===== config.mk =====
export PLATFORM = asap7
export DESIGN_NAME = cpu_ctrl
export DESIGN_NICKNAME = d
export VERILOG_FILES = /design/src/rtl/cpu_ctrl.sv
export SDC_FILE = /design/constraint.sdc
export NUM_CORES = 1
export LEC_CHECK = 0
export BUFFER_PORTS_ARGS = -buffer_cell BUFx2_ASAP7_75t_R
export CAP_MARGIN = 20
export CORE_UTILIZATION = 53
export CORNER = TC
export DETAILED_ROUTE_END_ITERATION = 10
export PLACE_DENSITY_LB_ADDON = 0.25
export SETUP_SLACK_MARGIN = 20.0
export SLEW_MARGIN = 20
export SYNTH_ARGS = -nofsm -noshare
export SYNTH_HDL_FRONTEND = slang
export SYNTH_SLANG_ARGS = --single-unit

===== constraint.sdc =====
# times in ps, capacitances in fF
create_clock -name clk -period 450 [get_ports clk]
set_input_delay 67.5 -clock clk [delete_from_list [all_inputs] [get_ports clk]]
set_output_delay 67.5 -clock clk [all_outputs]
set_load 1 [all_outputs]

===== src/rtl/cpu_ctrl.sv =====
// -----------------------------------------------------------------------------
// cpu_ctrl -- central pipeline controller for the 5-stage core.
//
// Decides, every cycle, whether the PC / IF_ID / ID_EX stage registers hold,
// load a bubble (flush) or whether the PC is redirected to a taken jump target.
// It also parks the core in a halted state after an illegal instruction or a
// data-memory access that never completes, and keeps cycle/stall counters.
//
// Ports:
//   clk, rst            clock, synchronous active-high reset
//   id_error_i          ID stage cannot decode its instruction
//   id_raddr1_i/2_i     ID stage source register addresses
//   ex_is_load_i        EX stage holds a memory-read instruction
//   ex_gprs_waddr_i     EX stage destination register
//   ex_jump_i           EX stage holds a taken jump/branch
//   ex_jump_addr_i      jump target
//   mem_req_i           EX instruction accesses data memory this cycle
//   mem_ready_i         data memory completes the access this cycle
//   pc_stall_o          hold PC
//   if_id_stall_o       hold IF_ID
//   if_id_flush_o       load NOP into IF_ID
//   id_ex_stall_o       hold ID_EX
//   id_ex_flush_o       load NOP into ID_EX
//   pc_we_o/pc_wdata_o  redirect PC to pc_wdata_o
//   halted_o            core halted (state == HALT)
//   halt_cause_o        0 none, 1 illegal instruction, 2 memory timeout
//   cycle_cnt_o         non-halted cycles since reset (wraps)
//   stall_cnt_o         non-halted cycles with pc_stall_o=1 (wraps)
//
// Memory handshake: mem_req_i acts as "valid" for the EX-stage access and
// mem_ready_i as its "ready"; the access completes only in a cycle where both
// are high. While req is high and ready is low the whole front of the pipe is
// frozen so the EX instruction stays put until ready arrives.
// -----------------------------------------------------------------------------
module cpu_ctrl #(
  parameter int DATA_W      = 32,
  parameter int REG_W       = 5,
  parameter int MEM_TIMEOUT = 255
) (
  input  logic              clk,
  input  logic              rst,
  input  logic              id_error_i,
  input  logic [REG_W-1:0]  id_raddr1_i,
  input  logic [REG_W-1:0]  id_raddr2_i,
  input  logic              ex_is_load_i,
  input  logic [REG_W-1:0]  ex_gprs_waddr_i,
  input  logic              ex_jump_i,
  input  logic [DATA_W-1:0] ex_jump_addr_i,
  input  logic              mem_req_i,
  input  logic              mem_ready_i,
  output logic              pc_stall_o,
  output logic              if_id_stall_o,
  output logic              if_id_flush_o,
  output logic              id_ex_stall_o,
  output logic              id_ex_flush_o,
  output logic              pc_we_o,
  output logic [DATA_W-1:0] pc_wdata_o,
  output logic              halted_o,
  output logic [1:0]        halt_cause_o,
  output logic [31:0]       cycle_cnt_o,
  output logic [31:0]       stall_cnt_o
);

  localparam int WAIT_W = $clog2(MEM_TIMEOUT + 1);
  localparam logic [WAIT_W-1:0] TIMEOUT_CNT = WAIT_W'(MEM_TIMEOUT);

  localparam logic [1:0] CAUSE_NONE    = 2'd0;
  localparam logic [1:0] CAUSE_ILLEGAL = 2'd1;
  localparam logic [1:0] CAUSE_MEMTO   = 2'd2;

  typedef enum logic [1:0] {
    ST_RUN     = 2'd0,
    ST_MEMWAIT = 2'd1,
    ST_HALT    = 2'd2
  } state_e;

  state_e            state_q, state_d;
  logic [WAIT_W-1:0] wait_q, wait_d;
  logic [1:0]        cause_q, cause_d;
  logic [31:0]       cycle_q, cycle_d;
  logic [31:0]       stall_q, stall_d;

  logic load_use;
  logic eval_run;

  // A load into x0 produces nothing to forward, so it never creates a hazard.
  assign load_use = ex_is_load_i && (ex_gprs_waddr_i != '0) &&
                    ((ex_gprs_waddr_i == id_raddr1_i) ||
                     (ex_gprs_waddr_i == id_raddr2_i));

  // ---------------------------------------------------------------------------
  // Next state and control outputs
  // ---------------------------------------------------------------------------
  always_comb begin
    state_d       = state_q;
    wait_d        = wait_q;
    cause_d       = cause_q;
    eval_run      = 1'b0;
    pc_stall_o    = 1'b0;
    if_id_stall_o = 1'b0;
    if_id_flush_o = 1'b0;
    id_ex_stall_o = 1'b0;
    id_ex_flush_o = 1'b0;
    pc_we_o       = 1'b0;

    unique case (state_q)
      ST_RUN: begin
        if (mem_req_i && !mem_ready_i) begin
          // Freeze everything; a jump seen now is re-evaluated once the
          // held EX instruction is released.
          pc_stall_o    = 1'b1;
          if_id_stall_o = 1'b1;
          id_ex_stall_o = 1'b1;
          state_d       = ST_MEMWAIT;
          wait_d        = WAIT_W'(1);
        end else begin
          eval_run = 1'b1;
        end
      end

      ST_MEMWAIT: begin
        if (!mem_ready_i) begin
          if (wait_q == TIMEOUT_CNT) begin
            // Give up: squash the stuck instruction and park the core.
            pc_stall_o    = 1'b1;
            if_id_stall_o = 1'b1;
            id_ex_flush_o = 1'b1;
            state_d       = ST_HALT;
            cause_d       = CAUSE_MEMTO;
          end else begin
            pc_stall_o    = 1'b1;
            if_id_stall_o = 1'b1;
            id_ex_stall_o = 1'b1;
            wait_d        = wait_q + 1'b1;
          end
        end else begin
          eval_run = 1'b1;
          state_d  = ST_RUN;
        end
      end

      ST_HALT: begin
        pc_stall_o    = 1'b1;
        if_id_flush_o = 1'b1;
        id_ex_flush_o = 1'b1;
      end

      default: begin
        state_d = ST_RUN;
      end
    endcase

    // Rules shared by RUN and the completing MEMWAIT cycle.
    if (eval_run) begin
      wait_d = '0;
      if (ex_jump_i) begin
        // Anything younger than the jump is on the wrong path, including a
        // decode error in ID.
        pc_we_o       = 1'b1;
        if_id_flush_o = 1'b1;
        id_ex_flush_o = 1'b1;
      end else if (id_error_i) begin
        pc_stall_o    = 1'b1;
        if_id_stall_o = 1'b1;
        id_ex_flush_o = 1'b1;
        state_d       = ST_HALT;
        cause_d       = CAUSE_ILLEGAL;
      end else if (load_use) begin
        // One bubble: the dependent instruction waits a cycle in ID.
        pc_stall_o    = 1'b1;
        if_id_stall_o = 1'b1;
        id_ex_flush_o = 1'b1;
      end
    end

    if (rst) begin
      pc_stall_o    = 1'b0;
      if_id_stall_o = 1'b0;
      if_id_flush_o = 1'b1;
      id_ex_stall_o = 1'b0;
      id_ex_flush_o = 1'b1;
      pc_we_o       = 1'b0;
    end
  end

  // ---------------------------------------------------------------------------
  // Performance counters: frozen while halted, free-running modulo 2^32.
  // ---------------------------------------------------------------------------
  always_comb begin
    cycle_d = cycle_q;
    stall_d = stall_q;
    if (state_q != ST_HALT) begin
      cycle_d = cycle_q + 32'd1;
      if (pc_stall_o) begin
        stall_d = stall_q + 32'd1;
      end
    end
  end

  // ---------------------------------------------------------------------------
  // State registers
  // ---------------------------------------------------------------------------
  always_ff @(posedge clk) begin
    if (rst) begin
      state_q <= ST_RUN;
      wait_q  <= '0;
      cause_q <= CAUSE_NONE;
      cycle_q <= '0;
      stall_q <= '0;
    end else begin
      state_q <= state_d;
      wait_q  <= wait_d;
      cause_q <= cause_d;
      cycle_q <= cycle_d;
      stall_q <= stall_d;
    end
  end

  assign pc_wdata_o   = ex_jump_addr_i;
  assign halted_o     = (state_q == ST_HALT);
  assign halt_cause_o = cause_q;
  assign cycle_cnt_o  = cycle_q;
  assign stall_cnt_o  = stall_q;

endmodule


===== asap7_excerpts/config.mk =====
# Some lines of asap7/config.mk
# A value set with ?= is a default, which the design's own settings replace.
export DONT_USE_CELLS          = *x1p*_ASAP7* *xp*_ASAP7*
export DONT_USE_CELLS          += SDF* ICG*
export PLACE_DENSITY ?= 0.60
export MIN_ROUTING_LAYER       ?= M2
export MIN_CLK_ROUTING_LAYER   ?= M4
export MAX_ROUTING_LAYER       ?= M7

===== asap7_excerpts/tech.lef =====
# Some lines of asap7/lef/asap7_tech_1x_201209.lef
LAYER M1
  TYPE ROUTING ;
  DIRECTION VERTICAL ;
  PITCH 0.036 ;
  WIDTH 0.018 ;
END M1
LAYER M2
  TYPE ROUTING ;
  DIRECTION HORIZONTAL ;
  WIDTH 0.018 ;
  PITCH 0.045 0.036 ;
END M2
LAYER M3
  TYPE ROUTING ;
  DIRECTION VERTICAL ;
  PITCH 0.036 ;
  WIDTH 0.018 ;
END M3
LAYER M4
  TYPE ROUTING ;
  DIRECTION HORIZONTAL ;
  PITCH 0.048 ;
  WIDTH 0.024 ;
END M4
LAYER M5
  TYPE ROUTING ;
  DIRECTION VERTICAL ;
  PITCH 0.048 ;
  WIDTH 0.024 ;
END M5
LAYER M6
  TYPE ROUTING ;
  DIRECTION HORIZONTAL ;
  PITCH 0.064 ;
  WIDTH 0.032 ;
END M6
LAYER M7
  TYPE ROUTING ;
  DIRECTION VERTICAL ;
  PITCH 0.064 ;
  WIDTH 0.032 ;
  TYPE ROUTING ;
  DIRECTION VERTICAL ;
END M7
# Some lines of asap7/lef/asap7sc7p5t_28_R_1x_220121a.lef
SITE asap7sc7p5t
  CLASS CORE ;
  SIZE 0.054 BY 0.270 ;
END asap7sc7p5t

===== asap7_excerpts/setRC.tcl =====
# Some lines of asap7/setRC.tcl
# Resistance in kohm and capacitance in fF, per um of wire. Final timing uses extracted values instead.
set_layer_rc -layer M2 -resistance 4.62311E-02 -capacitance 1.84542E-01
set_layer_rc -layer M3 -resistance 3.63251E-02 -capacitance 1.53955E-01
set_layer_rc -layer M4 -resistance 2.03083E-02 -capacitance 1.89434E-01
set_layer_rc -layer M5 -resistance 1.93005E-02 -capacitance 1.71593E-01
set_layer_rc -layer M6 -resistance 1.18619E-02 -capacitance 1.76146E-01
set_layer_rc -layer M7 -resistance 1.25311E-02 -capacitance 1.47030E-01
set_wire_rc -signal -resistance 3.23151E-02 -capacitance 1.73323E-01
set_wire_rc -clock -resistance 5.13971E-02 -capacitance 1.44549E-01

===== asap7_excerpts/cells.lib =====
/* Parts of the Liberty data used for synthesis and timing (excerpt, values as in the source). It
   holds, for a selection of cell families, the type with the most total area after synthesis of the
   first run. Some cells of the worst setup path after layout of the first run are included. Delay
   tables are given for some arcs of that path, cut to the rows and columns near its slews and
   loads. Units and nominal conditions, the same in each file, are given once. Everything else is
   left out. */
/* asap7/lib/NLDM/asap7sc7p5t_INVBUF_RVT_TT_nldm_220122.lib.gz */
library (asap7sc7p5t_INVBUF_RVT_TT_nldm_211120) {
  delay_model : table_lookup;
  capacitive_load_unit (1,ff);
  leakage_power_unit : "1pW";
  time_unit : "1ps";
  voltage_unit : "1V";
  nom_temperature : 25;
  nom_voltage : 0.7;
  operating_conditions (PVT_0P7V_25C) {
    process : 1;
    temperature : 25;
    voltage : 0.7;
  }
  lu_table_template (delay_template_7x7_x1) {
    variable_1 : input_net_transition;
    variable_2 : total_output_net_capacitance;
  }
  cell (BUFx2_ASAP7_75t_R) {
    area : 0.0729;
    leakage_power () {
      value : 136.426;
    }
    pin (Y) {
      direction : output;
      function : "A";
      timing () {
        related_pin : "A";
        timing_sense : positive_unate;
        timing_type : combinational;
        cell_rise (delay_template_7x7_x1) {
          index_1 ("10, 20, 40, 80");
          index_2 ("1.44, 2.88");
          values ( \
            "18.9382, 22.2233", \
            "22.2077, 25.515", \
            "27.6291, 31.04", \
            "34.9755, 38.488" \
          );
        }
      }
    }
    pin (A) {
      direction : input;
      capacitance : 0.534279;
    }
  }
  cell (INVx1_ASAP7_75t_R) {
    area : 0.04374;
    leakage_power () {
      value : 51.1588;
    }
    pin (Y) {
      direction : output;
      function : "!A";
    }
    pin (A) {
      direction : input;
      capacitance : 0.619928;
    }
  }
}
/* asap7/lib/NLDM/asap7sc7p5t_OA_RVT_TT_nldm_211120.lib.gz */
library (asap7sc7p5t_OA_RVT_TT_nldm_211120) {
  lu_table_template (delay_template_7x7_x1) {
    variable_1 : input_net_transition;
    variable_2 : total_output_net_capacitance;
  }
  cell (OAI21x1_ASAP7_75t_R) {
    area : 0.11664;
    pin (Y) {
      direction : output;
      function : "(!A1 * !A2) + (!B)";
      timing () {
        related_pin : "A1";
        timing_sense : negative_unate;
        timing_type : combinational;
        cell_rise (delay_template_7x7_x1) {
          index_1 ("20, 40, 80");
          index_2 ("1.44, 2.88, 5.76");
          values ( \
            "18.023, 23.7343, 34.8714", \
            "23.4895, 30.292, 41.7025", \
            "30.8957, 39.9554, 54.438" \
          );
        }
      }
    }
    pin (A1) {
      direction : input;
      capacitance : 1.1124;
    }
    pin (A2) {
      direction : input;
      capacitance : 0.952497;
    }
    pin (B) {
      direction : input;
      capacitance : 1.25069;
    }
  }
}
/* asap7/lib/NLDM/asap7sc7p5t_SEQ_RVT_TT_nldm_220123.lib */
library (asap7sc7p5t_SEQ_RVT_TT_nldm_220123) {
  lu_table_template (delay_template_7x7) {
    variable_1 : input_net_transition;
    variable_2 : total_output_net_capacitance;
  }
  cell (DFFHQNx1_ASAP7_75t_R) {
    area : 0.2916;
    leakage_power () {
      value : 229.737;
    }
    pin (QN) {
      direction : output;
      function : "IQN";
    }
    pin (CLK) {
      direction : input;
      capacitance : 0.474736;
    }
    pin (D) {
      direction : input;
      capacitance : 0.558822;
    }
    ff (IQN,IQNN) {
      clocked_on : "CLK";
      next_state : "!D";
    }
  }
  cell (DFFHQNx2_ASAP7_75t_R) {
    area : 0.30618;
    pin (QN) {
      direction : output;
      function : "IQN";
      timing () {
        related_pin : "CLK";
        timing_sense : non_unate;
        timing_type : rising_edge;
        cell_rise (delay_template_7x7) {
          index_1 ("20, 40");
          index_2 ("1.44, 2.88, 5.76");
          values ( \
            "59.1158, 64.8046, 73.7333", \
            "64.5483, 70.2242, 79.159" \
          );
        }
      }
    }
    pin (CLK) {
      direction : input;
      capacitance : 0.474859;
    }
    pin (D) {
      direction : input;
      capacitance : 0.559029;
    }
    ff (IQN,IQNN) {
      clocked_on : "CLK";
      next_state : "!D";
    }
  }
}
/* asap7/lib/NLDM/asap7sc7p5t_SIMPLE_RVT_TT_nldm_211120.lib.gz */
library (asap7sc7p5t_SIMPLE_RVT_TT_nldm_211120) {
  lu_table_template (delay_template_7x7_x1) {
    variable_1 : input_net_transition;
    variable_2 : total_output_net_capacitance;
  }
  cell (AND3x1_ASAP7_75t_R) {
    area : 0.08748;
    leakage_power () {
      value : 100.76;
    }
    pin (Y) {
      direction : output;
      function : "(A * B * C)";
      timing () {
        related_pin : "C";
        timing_sense : positive_unate;
        timing_type : combinational;
        cell_rise (delay_template_7x7_x1) {
          index_1 ("40, 80");
          index_2 ("2.88, 5.76");
          values ( \
            "39.3041, 51.1692", \
            "43.9505, 56.0574" \
          );
        }
      }
    }
    pin (A) {
      direction : input;
      capacitance : 0.589755;
    }
    pin (B) {
      direction : input;
      capacitance : 0.553015;
    }
    pin (C) {
      direction : input;
      capacitance : 0.55229;
    }
  }
  cell (OR4x1_ASAP7_75t_R) {
    area : 0.10206;
    leakage_power () {
      value : 88.8269;
    }
    pin (Y) {
      direction : output;
      function : "(A) + (B) + (C) + (D)";
    }
    pin (A) {
      direction : input;
      capacitance : 0.596175;
    }
    pin (B) {
      direction : input;
      capacitance : 0.551855;
    }
    pin (C) {
      direction : input;
      capacitance : 0.547777;
    }
    pin (D) {
      direction : input;
      capacitance : 0.567232;
    }
  }
}

# [After elaboration in Yosys (flattened, before gate mapping)]
# Index checks and enable logic that the tools add are counted.
[classes] bitwise_logic=0 n_lt_le_gt_ge=0 n_mul=0 n_shift=0 n_reduce_logical=11 muxes=53 n_addsub=3 div=0 eq_ne=9
[op_table] op="$add A32 B1 Y32 const B" count=2
[op_table] op="$mux W1" count=31
[op_table] op="$mux W2" count=12
[op_table] op="$mux W8" count=3
[op_table] op="$pmux W8 S2" count=1
[op_table] op="$eq A5 B5 Y1" count=2
[op_table] op="$add A8 B1 Y8 const B" count=1
[op_table] op="$eq A8 B8 Y1 const B" count=1
[op_table] op="$ne A2 B2 Y1 const B" count=4
[op_table] op="$pmux W1 S2" count=4
[op_table] op="$pmux W2 S3" count=1
[op_table] op="$reduce_bool A5 Y1" count=1
[op_table] op="$reduce_and A4 Y1" count=1
[op_table] op="$logic_and A1 B1 Y1" count=3
[op_table] op="$pmux W1 S3" count=1
[op_table] op="$eq A2 B1 Y1 const B" count=1
[op_table] op="$eq A2 B2 Y1 const B" count=1
[op_table] op="$logic_not A2 Y1" count=1
[op_table] op="$reduce_and A2 Y1" count=1
[op_table] op="$reduce_bool A2 Y1" count=1
[op_table] op="$reduce_or A2 Y1" count=1
[op_table] op="$logic_not A1 Y1" count=1
[op_table] op="$logic_or A1 B1 Y1" count=1
[word_totals] reg_bits=76 n_memories=0 romBits=0 in_bits=54 ramBits=0 latch_bits=0

# [Logic depth before layout (Yosys ltp)]
# Gate-level depths: netlist of the first run.
[logic_depth] ltp_word=10 mapped_depth=8

# [Worst setup path after synthesis of the first run]
# Ideal clock, no wire load.
[synth_path] path_type="flip-flop to output port" startpoint="register state_q[0]" endpoint="output pc_stall_o" arrival_ps=283.3 path_stages_with_launch=8 setup_slack_ps=99.2 t_required_ps=382.5 n_path_buf=2 cell_sequence="DFFHQNx1 > INVx1 > OAI21x1 > AND3x1 > AO221x1 > BUFx2 > BUFx2 > AND2x2"
[synth_via] elab_chain_len=7 word_cells_on_any_way=10
[synth_rtl] item="start, declared" line="77" source="state_e state_q, state_d;"
[synth_rtl] item="start signal, assigned" line="211" source="state_q <= state_d;"
[synth_rtl] item="$eq A2 B2 Y1 (tied with other cells)" line="106" source="unique case (state_q)"
[synth_rtl] item="$pmux W1 S3" line="106"
[synth_rtl] item="$mux W1" line="168" source="end else if (load_use) begin"
[synth_rtl] item="$mux W1" line="162" source="end else if (id_error_i) begin"
[synth_rtl] item="$mux W1" line="156" source="if (ex_jump_i) begin"
[synth_rtl] item="$mux W1 (*)" line="154" source="if (eval_run) begin"
[synth_rtl] item="$mux W1 (*)" line="176" source="if (rst) begin"
[synth_rtl] item="end, declared" line="51" source="output logic pc_stall_o,"
# Every way passes the cells marked *; elsewhere a longest branch is shown, timed or not.

# [Worst setup path in the final report of the first run]
[layout_path] startpoint="register state_q[0]" endpoint="output if_id_stall_o"
[layout_via] elab_chain_len=7 word_cells_on_any_way=9
[layout_rtl] item="$eq A2 B1 Y1 / $logic_not A2 Y1 (equally long branches)" line="106"
[layout_rtl] item="$pmux W1 S2" line="106"
[layout_rtl] item="$mux W1" line="168"
[layout_rtl] item="$mux W1" line="162"
[layout_rtl] item="$mux W1" line="156"
[layout_rtl] item="$mux W1 (*)" line="154"
[layout_rtl] item="$mux W1 (*)" line="176"
[layout_rtl] item="end, declared" line="52" source="output logic if_id_stall_o,"
# Marks and branches as above.

# [The excerpt's cells in the synthesized netlist of the first run]
[synth_cell_usage] cell="DFFHQNx1" count=76 total_area_um2=22.162
[synth_cell_usage] cell="AND3x1" count=42 total_area_um2=3.674
[synth_cell_usage] cell="BUFx2" count=47 total_area_um2=3.426
[synth_cell_usage] cell="INVx1" count=78 total_area_um2=3.412
[synth_cell_usage] cell="OR4x1" count=31 total_area_um2=3.164
[synth_cell_usage] cell="OAI21x1" count=14 total_area_um2=1.633
[synth_cell_usage] cell="other types (27)" count=246 total_area_um2=25.573
[synth_cell_usage] cell="all cells" count=534 total_area_um2=63.044

# [Worst setup path after layout of the first run, arc by arc]
# Extracted parasitics: loads include the wires, and delays are computed at the effective capacitance, not at the whole load.
[layout_path_start] path_type="flip-flop to output port" launch_clk_at_ps=62.4
[layout_path_arcs] cell="DFFHQNx2" pins="CLK to QN" edge_in_out="rise to rise" wire_delay_in_ps=0.0 input_slew_ps=23.1 load_fF=5.11 cell_delay_ps=72.4
[layout_path_arcs] cell="INVx1" pins="A to Y" edge_in_out="rise to fall" wire_delay_in_ps=0.4 input_slew_ps=39.7 load_fF=4.32 cell_delay_ps=29.5
[layout_path_arcs] cell="OAI21x1" pins="A1 to Y" edge_in_out="fall to rise" wire_delay_in_ps=0.5 input_slew_ps=38.2 load_fF=3.32 cell_delay_ps=31.4
[layout_path_arcs] cell="AND3x1" pins="C to Y" edge_in_out="rise to rise" wire_delay_in_ps=0.2 input_slew_ps=40.5 load_fF=3.39 cell_delay_ps=41.4
[layout_path_arcs] cell="AO221x2" pins="A1 to Y" edge_in_out="rise to rise" wire_delay_in_ps=0.2 input_slew_ps=36.6 load_fF=4.74 cell_delay_ps=49.7
[layout_path_arcs] cell="AND2x2" pins="B to Y" edge_in_out="rise to rise" wire_delay_in_ps=0.9 input_slew_ps=30.8 load_fF=3.44 cell_delay_ps=31.5
[layout_path_arcs] cell="BUFx2" pins="A to Y" edge_in_out="rise to rise" wire_delay_in_ps=0.5 input_slew_ps=21.6 load_fF=1.16 cell_delay_ps=22.0
[layout_path_end] arrival_ps=342.9 t_required_ps=382.5 setup_slack_ps=39.6

==> reports/qor.csv, run 1 <==
metric,value,unit
required,383,ps
min_period,410,ps
pwr-share-seq,51.8,%
dpl.hpwl,923,um
yosysTopAreaCell,DFFHQNx1,
clock-sinks,76,
root_buffer,BUFx4,
initial_utilization,53.8,%
rsz0062_at_grt,no,
die_w,12.9,um
via_per_inst,7.05,
crit_path_max_incr_delay,72,ps
grt_pass1_vias,4442,
syn-num-nets,588,
ios,159,
drive_gt1_share,34.7,%
r2r-start,state_q[0]$_SDFF_PP0_,
setup_violations,0,
r2r_end,stall_cnt_o[26]$_SDFFE_PP0P_,
drv_cap,0,
rows,40,
dieArea,167,sq um
grt_max_degree,38,
post-place-ws,72.6,ps
final_cell_mix,"95 x BUFx2, 77 x INVx1, 74 x DFFHQNx1",
drc,0,
p_comb_share,12.5,%
fin_setup_tns,0,ps
critPathKind,flop to output port,
placed_cell_area,68.9,sq um
grt_pass1_wl,2010,um
clock_latency,63,ps
netlist_area,63.0,sq um
synth_cell_types,33,
ctsHtreeMaxLevel,3,
diodes,0,
critPathArrivalTime,343,ps
cpMaxStageDelayCell,DFFHQNx2,
gp_congestion,0.562,
wirelength,1230,um
cts_hold_buf,0,
yosys_register_bits,76,
portBuffers,94,
final.period_utilization,91.2,%
crit_family,compound AO/OA/AOI/OAI gates,
tightest_slew,121,ps
n_fill_cell,611,
synth_area_leaders,"DFFHQNx1 35%, AND3x1 5.8%, BUFx2 5.4%",
finClkSkew,3.78,ps
fin_nets,649,
multi_input_area,33.5,sq um
hold_slack,43.9,ps
path_cells,INVx1 > OAI21x1 > AND3x1 > AO221x2 > AND2x2 > BUFx2,
p_switching,0.0995,mW
p_int,0.296,mW
run_status,completed,
ys_async_sr_fraction,0,%
p_leak,66.3,nW
synthFlopType,DFFHQNx1,
worstPathMaxFanout,7,
areaGrowthSynthToFinish,12.5,%
grt_overflow,0,
clockBufferDepth,2,
synth_top_area_share,35.2,%
avgSynthCellArea,0.118,sq um
max_freq,2440,MHz
seq_area,22.2,sq um
fin_area,70.9,sq um
critPathCapture,if_id_stall_o,
hp-class,input pin to flop,
mostFrequentLayoutCell,BUFx2,
cts_buffers,9,
wl_per_cell,1.80,um
vias,4797,
track_usage,9.10,%
ir_worst_vdd,2.77,mV
switching_share,25.2,%
cp_num_cells,6,
syn_inst,534,
cts.clk_slew.worst_paths,23,ps
core,117,sq um
first_pass_iters,3,
cp-end-kind,output port,
hold_viol_final,0,
r2r_cells,7,
cellPowerDensity,5570,nW/um^2
ys_seq_area_share,35.2,%
clockPowerShare,35.7,%
cts_tree,done,
relSlewSlack,62.1,%
drt_iter0_drc,130,
maxSlewViolCount,0,
die_h,12.9,um
crit_path_start,state_q[0]$_SDFF_PP0_,
cp_num_buf_inv,2,
r2r_slack,77,ps
final_antenna_net_count,0,
fin_util,60.5,%
fin_ws,39.6,ps
startpoint_type,flop,
yosysWarnings,1,
## registers in the layout, summed over array words and instances, names as in the netlist
name          count
stall_cnt_o      32
state_q           2
halt_cause_o      2
wait_q            8
cycle_cnt_o      32
## how the worst min path moves through the flow
stage | start | endpoint | slack (ps) | cells past startpoint
3_5_place_dp | cycle_cnt_o[22]$_SDFFE_PP0P_ | cycle_cnt_o[22]$_SDFFE_PP0P_ | 58 | 1
5_1_grt | mem_ready_i | state_q[1]$_SDFF_PP0_ | 42 | 3
4_1_cts | rst | stall_cnt_o[23]$_SDFFE_PP0P_ | 41 | 2
3_3_place_gp | cycle_cnt_o[22]$_SDFFE_PP0P_ | cycle_cnt_o[22]$_SDFFE_PP0P_ | 57 | 1
6_report | rst | stall_cnt_o[23]$_SDFFE_PP0P_ | 44 | 2
2_1_floorplan | cycle_cnt_o[22]$_SDFFE_PP0P_ | cycle_cnt_o[22]$_SDFFE_PP0P_ | 55 | 1
## through the flow
step	std cells	total power, mW
after floorplan	534	0.256
after global placement	663	0.261
after detailed placement	663	0.262
after CTS	679	0.396
after global routing	680	0.406
final	680	0.395
## synth_stat cells (11+ instances only)
cell type	number
AND2x2	13
AND3x1	42
AO21x1	25
BUFx2	47
DFFHQNx1	76
INVx1	78
NAND2x1	24
NOR2x1	31
OA211x2	11
OA21x2	24
OAI21x1	14
OR2x2	16
OR3x1	32
OR4x1	31
OR5x1	15
## worst reg2reg max path: stages (launching register included)
cell	delay (ps)
DFFHQNx2	72
INVx1	30
OAI21x1	32
AND3x1	42
AOI221x1	68
BUFx3	57
OR3x1	34
OA211x2	35
## timing repair
item                                    CTS  global route
endpoints found under the hold margin     0             0
pin swaps                                 0             1
setup buffers                             0             1
endpoints found under the setup margin    2             2
resized for setup                         1             2
## final cells by class
| type | instances | area share [%] |
|---|---|---|
| Multi-Input combinational cell | 328 | 47.3 |
| Sequential cell | 76 | 31.3 |
| Timing Repair Buffer | 101 | 10.6 |
| Inverter | 79 | 4.91 |
| Tap cell | 80 | 3.29 |
| Clock buffer | 14 | 2.43 |
| Clock inverter | 2 | 0.206 |
## routing by layer
metal	vias up	global-route usage, %	routed length, um
M7	-	0	0
M1	1912	-	-
M3	305	17.4	571
M2	2473	20.2	456
M6	0	0.151	0
M5	12	3.28	49
M4	95	3.82	148
## cells by family (layout without fill, tap and decap cells)
| group | after synthesis | in the layout | share of synthesized area, % |
|---|---|---|---|
| flops | 76 | 76 | 35.2 |
| simple gates | 219 | 219 | 32.6 |
| buf+inv | 130 | 196 | 11.7 |
| xor+xnor | 20 | 20 | 5.13 |
| compound gates | 89 | 89 | 15.4 |
## power groups by stage
stage,sequential [mW],clock [mW],combinational [mW]
after global routing,0.205,0.150,0.0519
after detailed placement,0.213,0,0.0487
after global placement,0.213,0,0.0483
after CTS,0.205,0.143,0.0490
after floorplan,0.213,0,0.0433
final,0.205,0.141,0.0494
(Power assumes the default switching activity.)
==> run 2, diff against run 1 <==
Settings changed: ABC_AREA set to 1, CAP_MARGIN 20 to 30, CORE_UTILIZATION 53 to 54.
Clock period 450 ps to 414 ps, I/O delays scaled along.
==> reports/qor.csv, run 2 <==
metric,value,unit
syn-num-nets,684,
fin_nets,766,
ir_worst_vdd,2.23,mV
yosys_register_bits,76,
wl_per_cell,1.68,um
n_fill_cell,745,
initial_utilization,55.2,%
wirelength,1350,um
worstPathMaxFanout,4,
clock_latency,65,ps
dp_cells,771,
vias,5098,
grt_max_degree,28,
required,352,ps
crit_family,simple AND/OR/NAND/NOR gates,
drv_cap,0,
fin_area,84.8,sq um
stdcell_count,803,
first_pass_iters,4,
synth_top_area_share,29.5,%
setup_violations,0,
final_cell_mix,"95 x NOR2x1, 93 x BUFx2, 89 x INVx1",
startpoint_type,flop,
p_leak,76.3,nW
maxSlewViolCount,0,
areaGrowthSynthToFinish,12.9,%
fin_util,62.3,%
placed_cell_area,81.3,sq um
path_cells,OR2x6 > NOR2x2 > NAND2x2 > NOR2x2 > NAND2x2 > NOR2x2 > NAND2x2 > NOR2x1 > OR3x1 > BUFx3,
drt_iter0_drc,58,
gp_congestion,0.520,
grt_overflow,0,
crit_path_max_incr_delay,60,ps
grt_pass1_wl,2220,um
dpl.hpwl,1040,um
cts_buffers,9,
synthFlopType,DFFHQNx1,
core,136,sq um
relSlewSlack,52.9,%
cpMaxStageDelayCell,DFFHQNx1,
via_per_inst,6.35,
ys_seq_area_share,29.5,%
critPathKind,flop to output port,
netlist_area,75.1,sq um
grt_pass1_vias,4973,
drc,0,
diodes,0,
max_freq,2550,MHz
root_buffer,BUFx4,
hold_viol_final,0,
cts_tree,done,
cellPowerDensity,5550,nW/um^2
run_status,completed,
cp-end-kind,output port,
fin_setup_tns,0,ps
clock-sinks,76,
ys_async_sr_fraction,0,%
final_antenna_net_count,0,
ctsHtreeMaxLevel,3,
dieArea,190,sq um
min_period,392,ps
yosysMostFrequentCell,NOR2x1,
r2r_slack,98,ps
synth_commonest_cells,"95 x NOR2x1, 91 x INVx1, 76 x DFFHQNx1",
avgSynthCellArea,0.119,sq um
drive_gt1_share,36.8,%
track_usage,8.78,%
yosysWarnings,1,
hold_slack,23.7,ps
critPathArrivalTime,330,ps
cts.clk_slew.worst_paths,24,ps
cts_hold_buf,0,
final.period_utilization,94.7,%
synth_area_leaders,"DFFHQNx1 30%, NOR2x1 11%, AOI21x1 6.1%",
cp_num_buf_inv,1,
die_w,13.8,um
yosysTopAreaCell,DFFHQNx1,
syn_inst,630,
mostFrequentLayoutCell,NOR2x1,
ios,159,
rsz0062_at_grt,yes,
die_h,13.8,um
portBuffers,94,
tightest_slew,151,ps
rows,43,
clockBufferDepth,2,
hp-class,input pin to flop,
finClkSkew,4.71,ps
synth_cell_types,37,
==> run 2: tightest hold or removal path: cells and delay by family <==
kind | cells | cell delay [ps]
AOI/OAI and AO/OA | 2 | 22
buffers and inverters | 1 | 18
==> run 2: repair_timing <==
item | in CTS | in global routing
setup endpoints to repair | 3 | 4
setup buffers | 5 | 11
resized for setup | 2 | 3
pin swaps | 2 | 7
==> run 2: logic make-up (layout without fill, tap and decap cells) <==
| logic type | after synthesis | count (layout) | synth area share [%] |
|---|---|---|---|
| AND/OR/NAND/NOR | 262 | 262 | 35.9 |
| buffers and inverters | 145 | 232 | 11.1 |
| AO/OA/AOI/OAI | 121 | 121 | 17.9 |
| flip-flops | 76 | 76 | 29.5 |
| XOR/XNOR | 26 | 26 | 5.57 |
==> run 2: final cells by class <==
class                   instances  area [sq um]  share of cell area [%]
multi-input cells             409          44.6                    52.6
flip-flops and latches         76          22.2                    26.2
repair buffers                117          8.97                    10.6
inverters                      99          4.49                    5.30
well taps                      86          2.51                    2.96
clock buffers                  15          1.97                    2.32
clock inverters                 1        0.0729                  0.0860
==> run 2: metrics by stage <==
stage	worst slack, ps	total power, mW
after global placement	73.3	0.310
after global routing	7.18	0.482
after detailed placement	69.7	0.311
after floorplan	101	0.302
after CTS	16.8	0.470
final	21.8	0.470
==> run 2: final timing paths <==
| kind | from | to | cells after the start |
|---|---|---|---|
| max | wait_q[0]$_SDFFE_PP0P_ | id_ex_flush_o | 10 |
| min | mem_ready_i | halt_cause_o[0]$_SDFF_PP0_ | 3 |
| min reg2reg | cycle_cnt_o[22]$_SDFFE_PP0P_ | cycle_cnt_o[22]$_SDFFE_PP0P_ | 1 |
| max reg2reg | state_q[0]$_SDFF_PP0_ | stall_cnt_o[15]$_SDFFE_PP0P_ | 7 |
==> run 2: power by group <==
part | internal [mW] | switching, mW | total, mW
clock | 0.0890 | 0.0777 | 0.167
combinational | 0.0317 | 0.0460 | 0.0778
sequential | 0.222 | 0.00420 | 0.226
total | 0.342 | 0.128 | 0.470
==> run 2: layer usage <==
metal | vias to the layer above | routed length [um] | GRT usage, %
M1 | 2108 | - | -
M2 | 2661 | 540 | 19.7
M3 | 208 | 628 | 16.3
M4 | 113 | 109 | 3.09
M5 | 8 | 68 | 4.00
M6 | 0 | 1 | 0.164
M7 | - | 0 | 0
==> run 3, diff against run 2 <==
Settings changed: CORE_ASPECT_RATIO set to 1.75.
==> reports/qor.csv, run 3 (synthesized netlist as in run 2, its figures left out) <==
metric,value,unit
stdcell_count,833,
die_h,17.6,um
crit_family,simple AND/OR/NAND/NOR gates,
critPathKind,flop to output port,
cpMaxStageDelayCell,DFFHQNx1,
hp-start,mem_ready_i,
hp-class,input pin to flop,
cp-end-kind,output port,
p_switching,0.143,mW
dp_cells,799,
cts.clk_slew.worst_paths,28,ps
min_to,halt_cause_o[0]$_SDFF_PP0_,
mostFrequentLayoutCell,NOR2x1,
initial_utilization,55.1,%
finClkSkew,5.48,ps
drc,0,
track_usage,9.44,%
ctsHtreeMaxLevel,3,
maxSlewViolCount,0,
worstPathMaxFanout,3,
portBuffers,94,
clockPowerShare,31.8,%
dpl.hpwl,1180,um
ios,159,
p_int,0.304,mW
clockBufferDepth,2,
grt_pass1_wl,2350,um
n_fill_cell,783,
cp_num_cells,10,
diodes,0,
startpoint_type,flop,
fin_setup_tns,0,ps
grt_pass1_vias,5220,
multi_input_area,44.6,sq um
grt_overflow,0,
min_period,387,ps
fin_nets,768,
path_cells,OR2x6 > NOR2x2 > NAND2x2 > NOR2x2 > NAND2x2 > NOR2x2 > NAND2x2 > NOR2x1 > OR3x1 > BUFx3,
r2r-start,state_q[0]$_SDFF_PP0_,
switching_share,32.0,%
crit_path_max_incr_delay,61,ps
drt_iter0_drc,44,
r2r_cells,7,
root_buffer,BUFx4,
cellPowerDensity,5220,nW/um^2
setup_violations,0,
areaGrowthSynthToFinish,14.0,%
seq_area,22.2,sq um
wl_per_cell,1.74,um
hold_depth,3,
max_freq,2580,MHz
final.period_utilization,93.4,%
vias,5094,
p_comb_share,17.7,%
ir_worst_vdd,1.77,mV
critPathArrivalTime,325,ps
dieArea,192,sq um
run_status,completed,
fin_util,62.8,%
cp_num_buf_inv,1,
clock_latency,67,ps
drv_cap,0,
drive_gt1_share,37.0,%
gp_congestion,0.573,
wirelength,1450,um
p_leak,76.0,nW
hold_slack,23.8,ps
hold_viol_final,0,
rows,57,
first_pass_iters,4,
report.power.total,0.447,mW
cts_buffers,9,
clock-sinks,76,
tightest_slew,149,ps
final_antenna_net_count,0,
r2r_end,stall_cnt_o[5]$_SDFFE_PP0P_,
final_cell_mix,"95 x NOR2x1, 93 x BUFx2, 89 x INVx1",
die_w,10.9,um
via_per_inst,6.12,
grt_max_degree,35,
r2r_slack,98,ps
required,352,ps
relSlewSlack,53.6,%
core,136,sq um
pwr-share-seq,50.5,%
rsz0062_at_grt,yes,
cts_tree,done,
-- run 3: cell types whose count changed in the layout (fill, tap and decap cells not counted) --
cell	before	now
INVx3	2	3
BUFx4f	3	1
BUFx10	4	0
INVx5	0	1
CKINVDCx6p67	0	1
INVx6	0	3
BUFx3	22	24
-- run 3: layer usage --
| layer | wire, um | vias to the layer above | global-route usage (%) |
|---|---|---|---|
| M1 | - | 2110 | - |
| M2 | 463 | 2683 | 16.2 |
| M4 | 95 | 98 | 3.04 |
| M7 | 0 | - | 0 |
| M3 | 818 | 179 | 22.6 |
| M5 | 67 | 24 | 3.24 |
| M6 | 8 | 0 | 0.621 |
-- run 3: worst reg2reg max path, stage delays in order, from the launching register on --
cell and delay (ps):
DFFHQNx2 74, AO21x2 39, AND3x1 28, INVx1 18
AOI21x1 16, OAI21x1 69, NOR2x1 45, NOR2x2 15
-- run 3: timing repair --
item | CTS | global route
endpoints found under the hold margin | 0 | 0
setup buffers | 6 | 12
pin swaps | 2 | 6
hold buffers | 0 | 0
resized for setup | 3 | 2
cloned | 0 | 0
endpoints found under the setup margin | 4 | 2
-- run 3: worst max path at each step --
stage / from / slack (ps) / to
after floorplan: wait_q[0]$_SDFFE_PP0P_ / 101 / id_ex_flush_o
final: wait_q[0]$_SDFFE_PP0P_ / 27 / id_ex_flush_o
after global placement: wait_q[0]$_SDFFE_PP0P_ / 71 / id_ex_flush_o
after CTS: wait_q[1]$_SDFFE_PP0P_ / 17 / id_ex_flush_o
after detailed placement: wait_q[0]$_SDFFE_PP0P_ / 66 / id_ex_flush_o
after global routing: wait_q[1]$_SDFFE_PP0P_ / 12 / id_ex_flush_o
-- run 3: cell type report --
type | instances | area share (%)
well taps | 114 | 3.88
multi-input cells | 409 | 52.1
flip-flops and latches | 76 | 25.9
inverters | 99 | 5.25
clock buffers | 9 | 1.07
clock inverters | 7 | 1.11
repair buffers | 119 | 10.7
-- run 3: power groups by stage --
stage / combinational [mW] / clock [mW] / sequential (mW)
6_report: 0.0790 / 0.142 / 0.226
3_3_place_gp: 0.0748 / 0 / 0.235
3_5_place_dp: 0.0757 / 0 / 0.235
2_1_floorplan: 0.0676 / 0 / 0.235
4_1_cts: 0.0769 / 0.144 / 0.226
5_1_grt: 0.0827 / 0.149 / 0.226
-- run 3: through the flow --
stage               setup slack (ps)  instance area (sq um)
global route                    12.0                   85.6
global placement                70.6                   82.0
detailed placement              65.8                   82.0
floorplan                        101                   75.1
CTS                             17.2                   84.5
finish                          27.1                   85.6
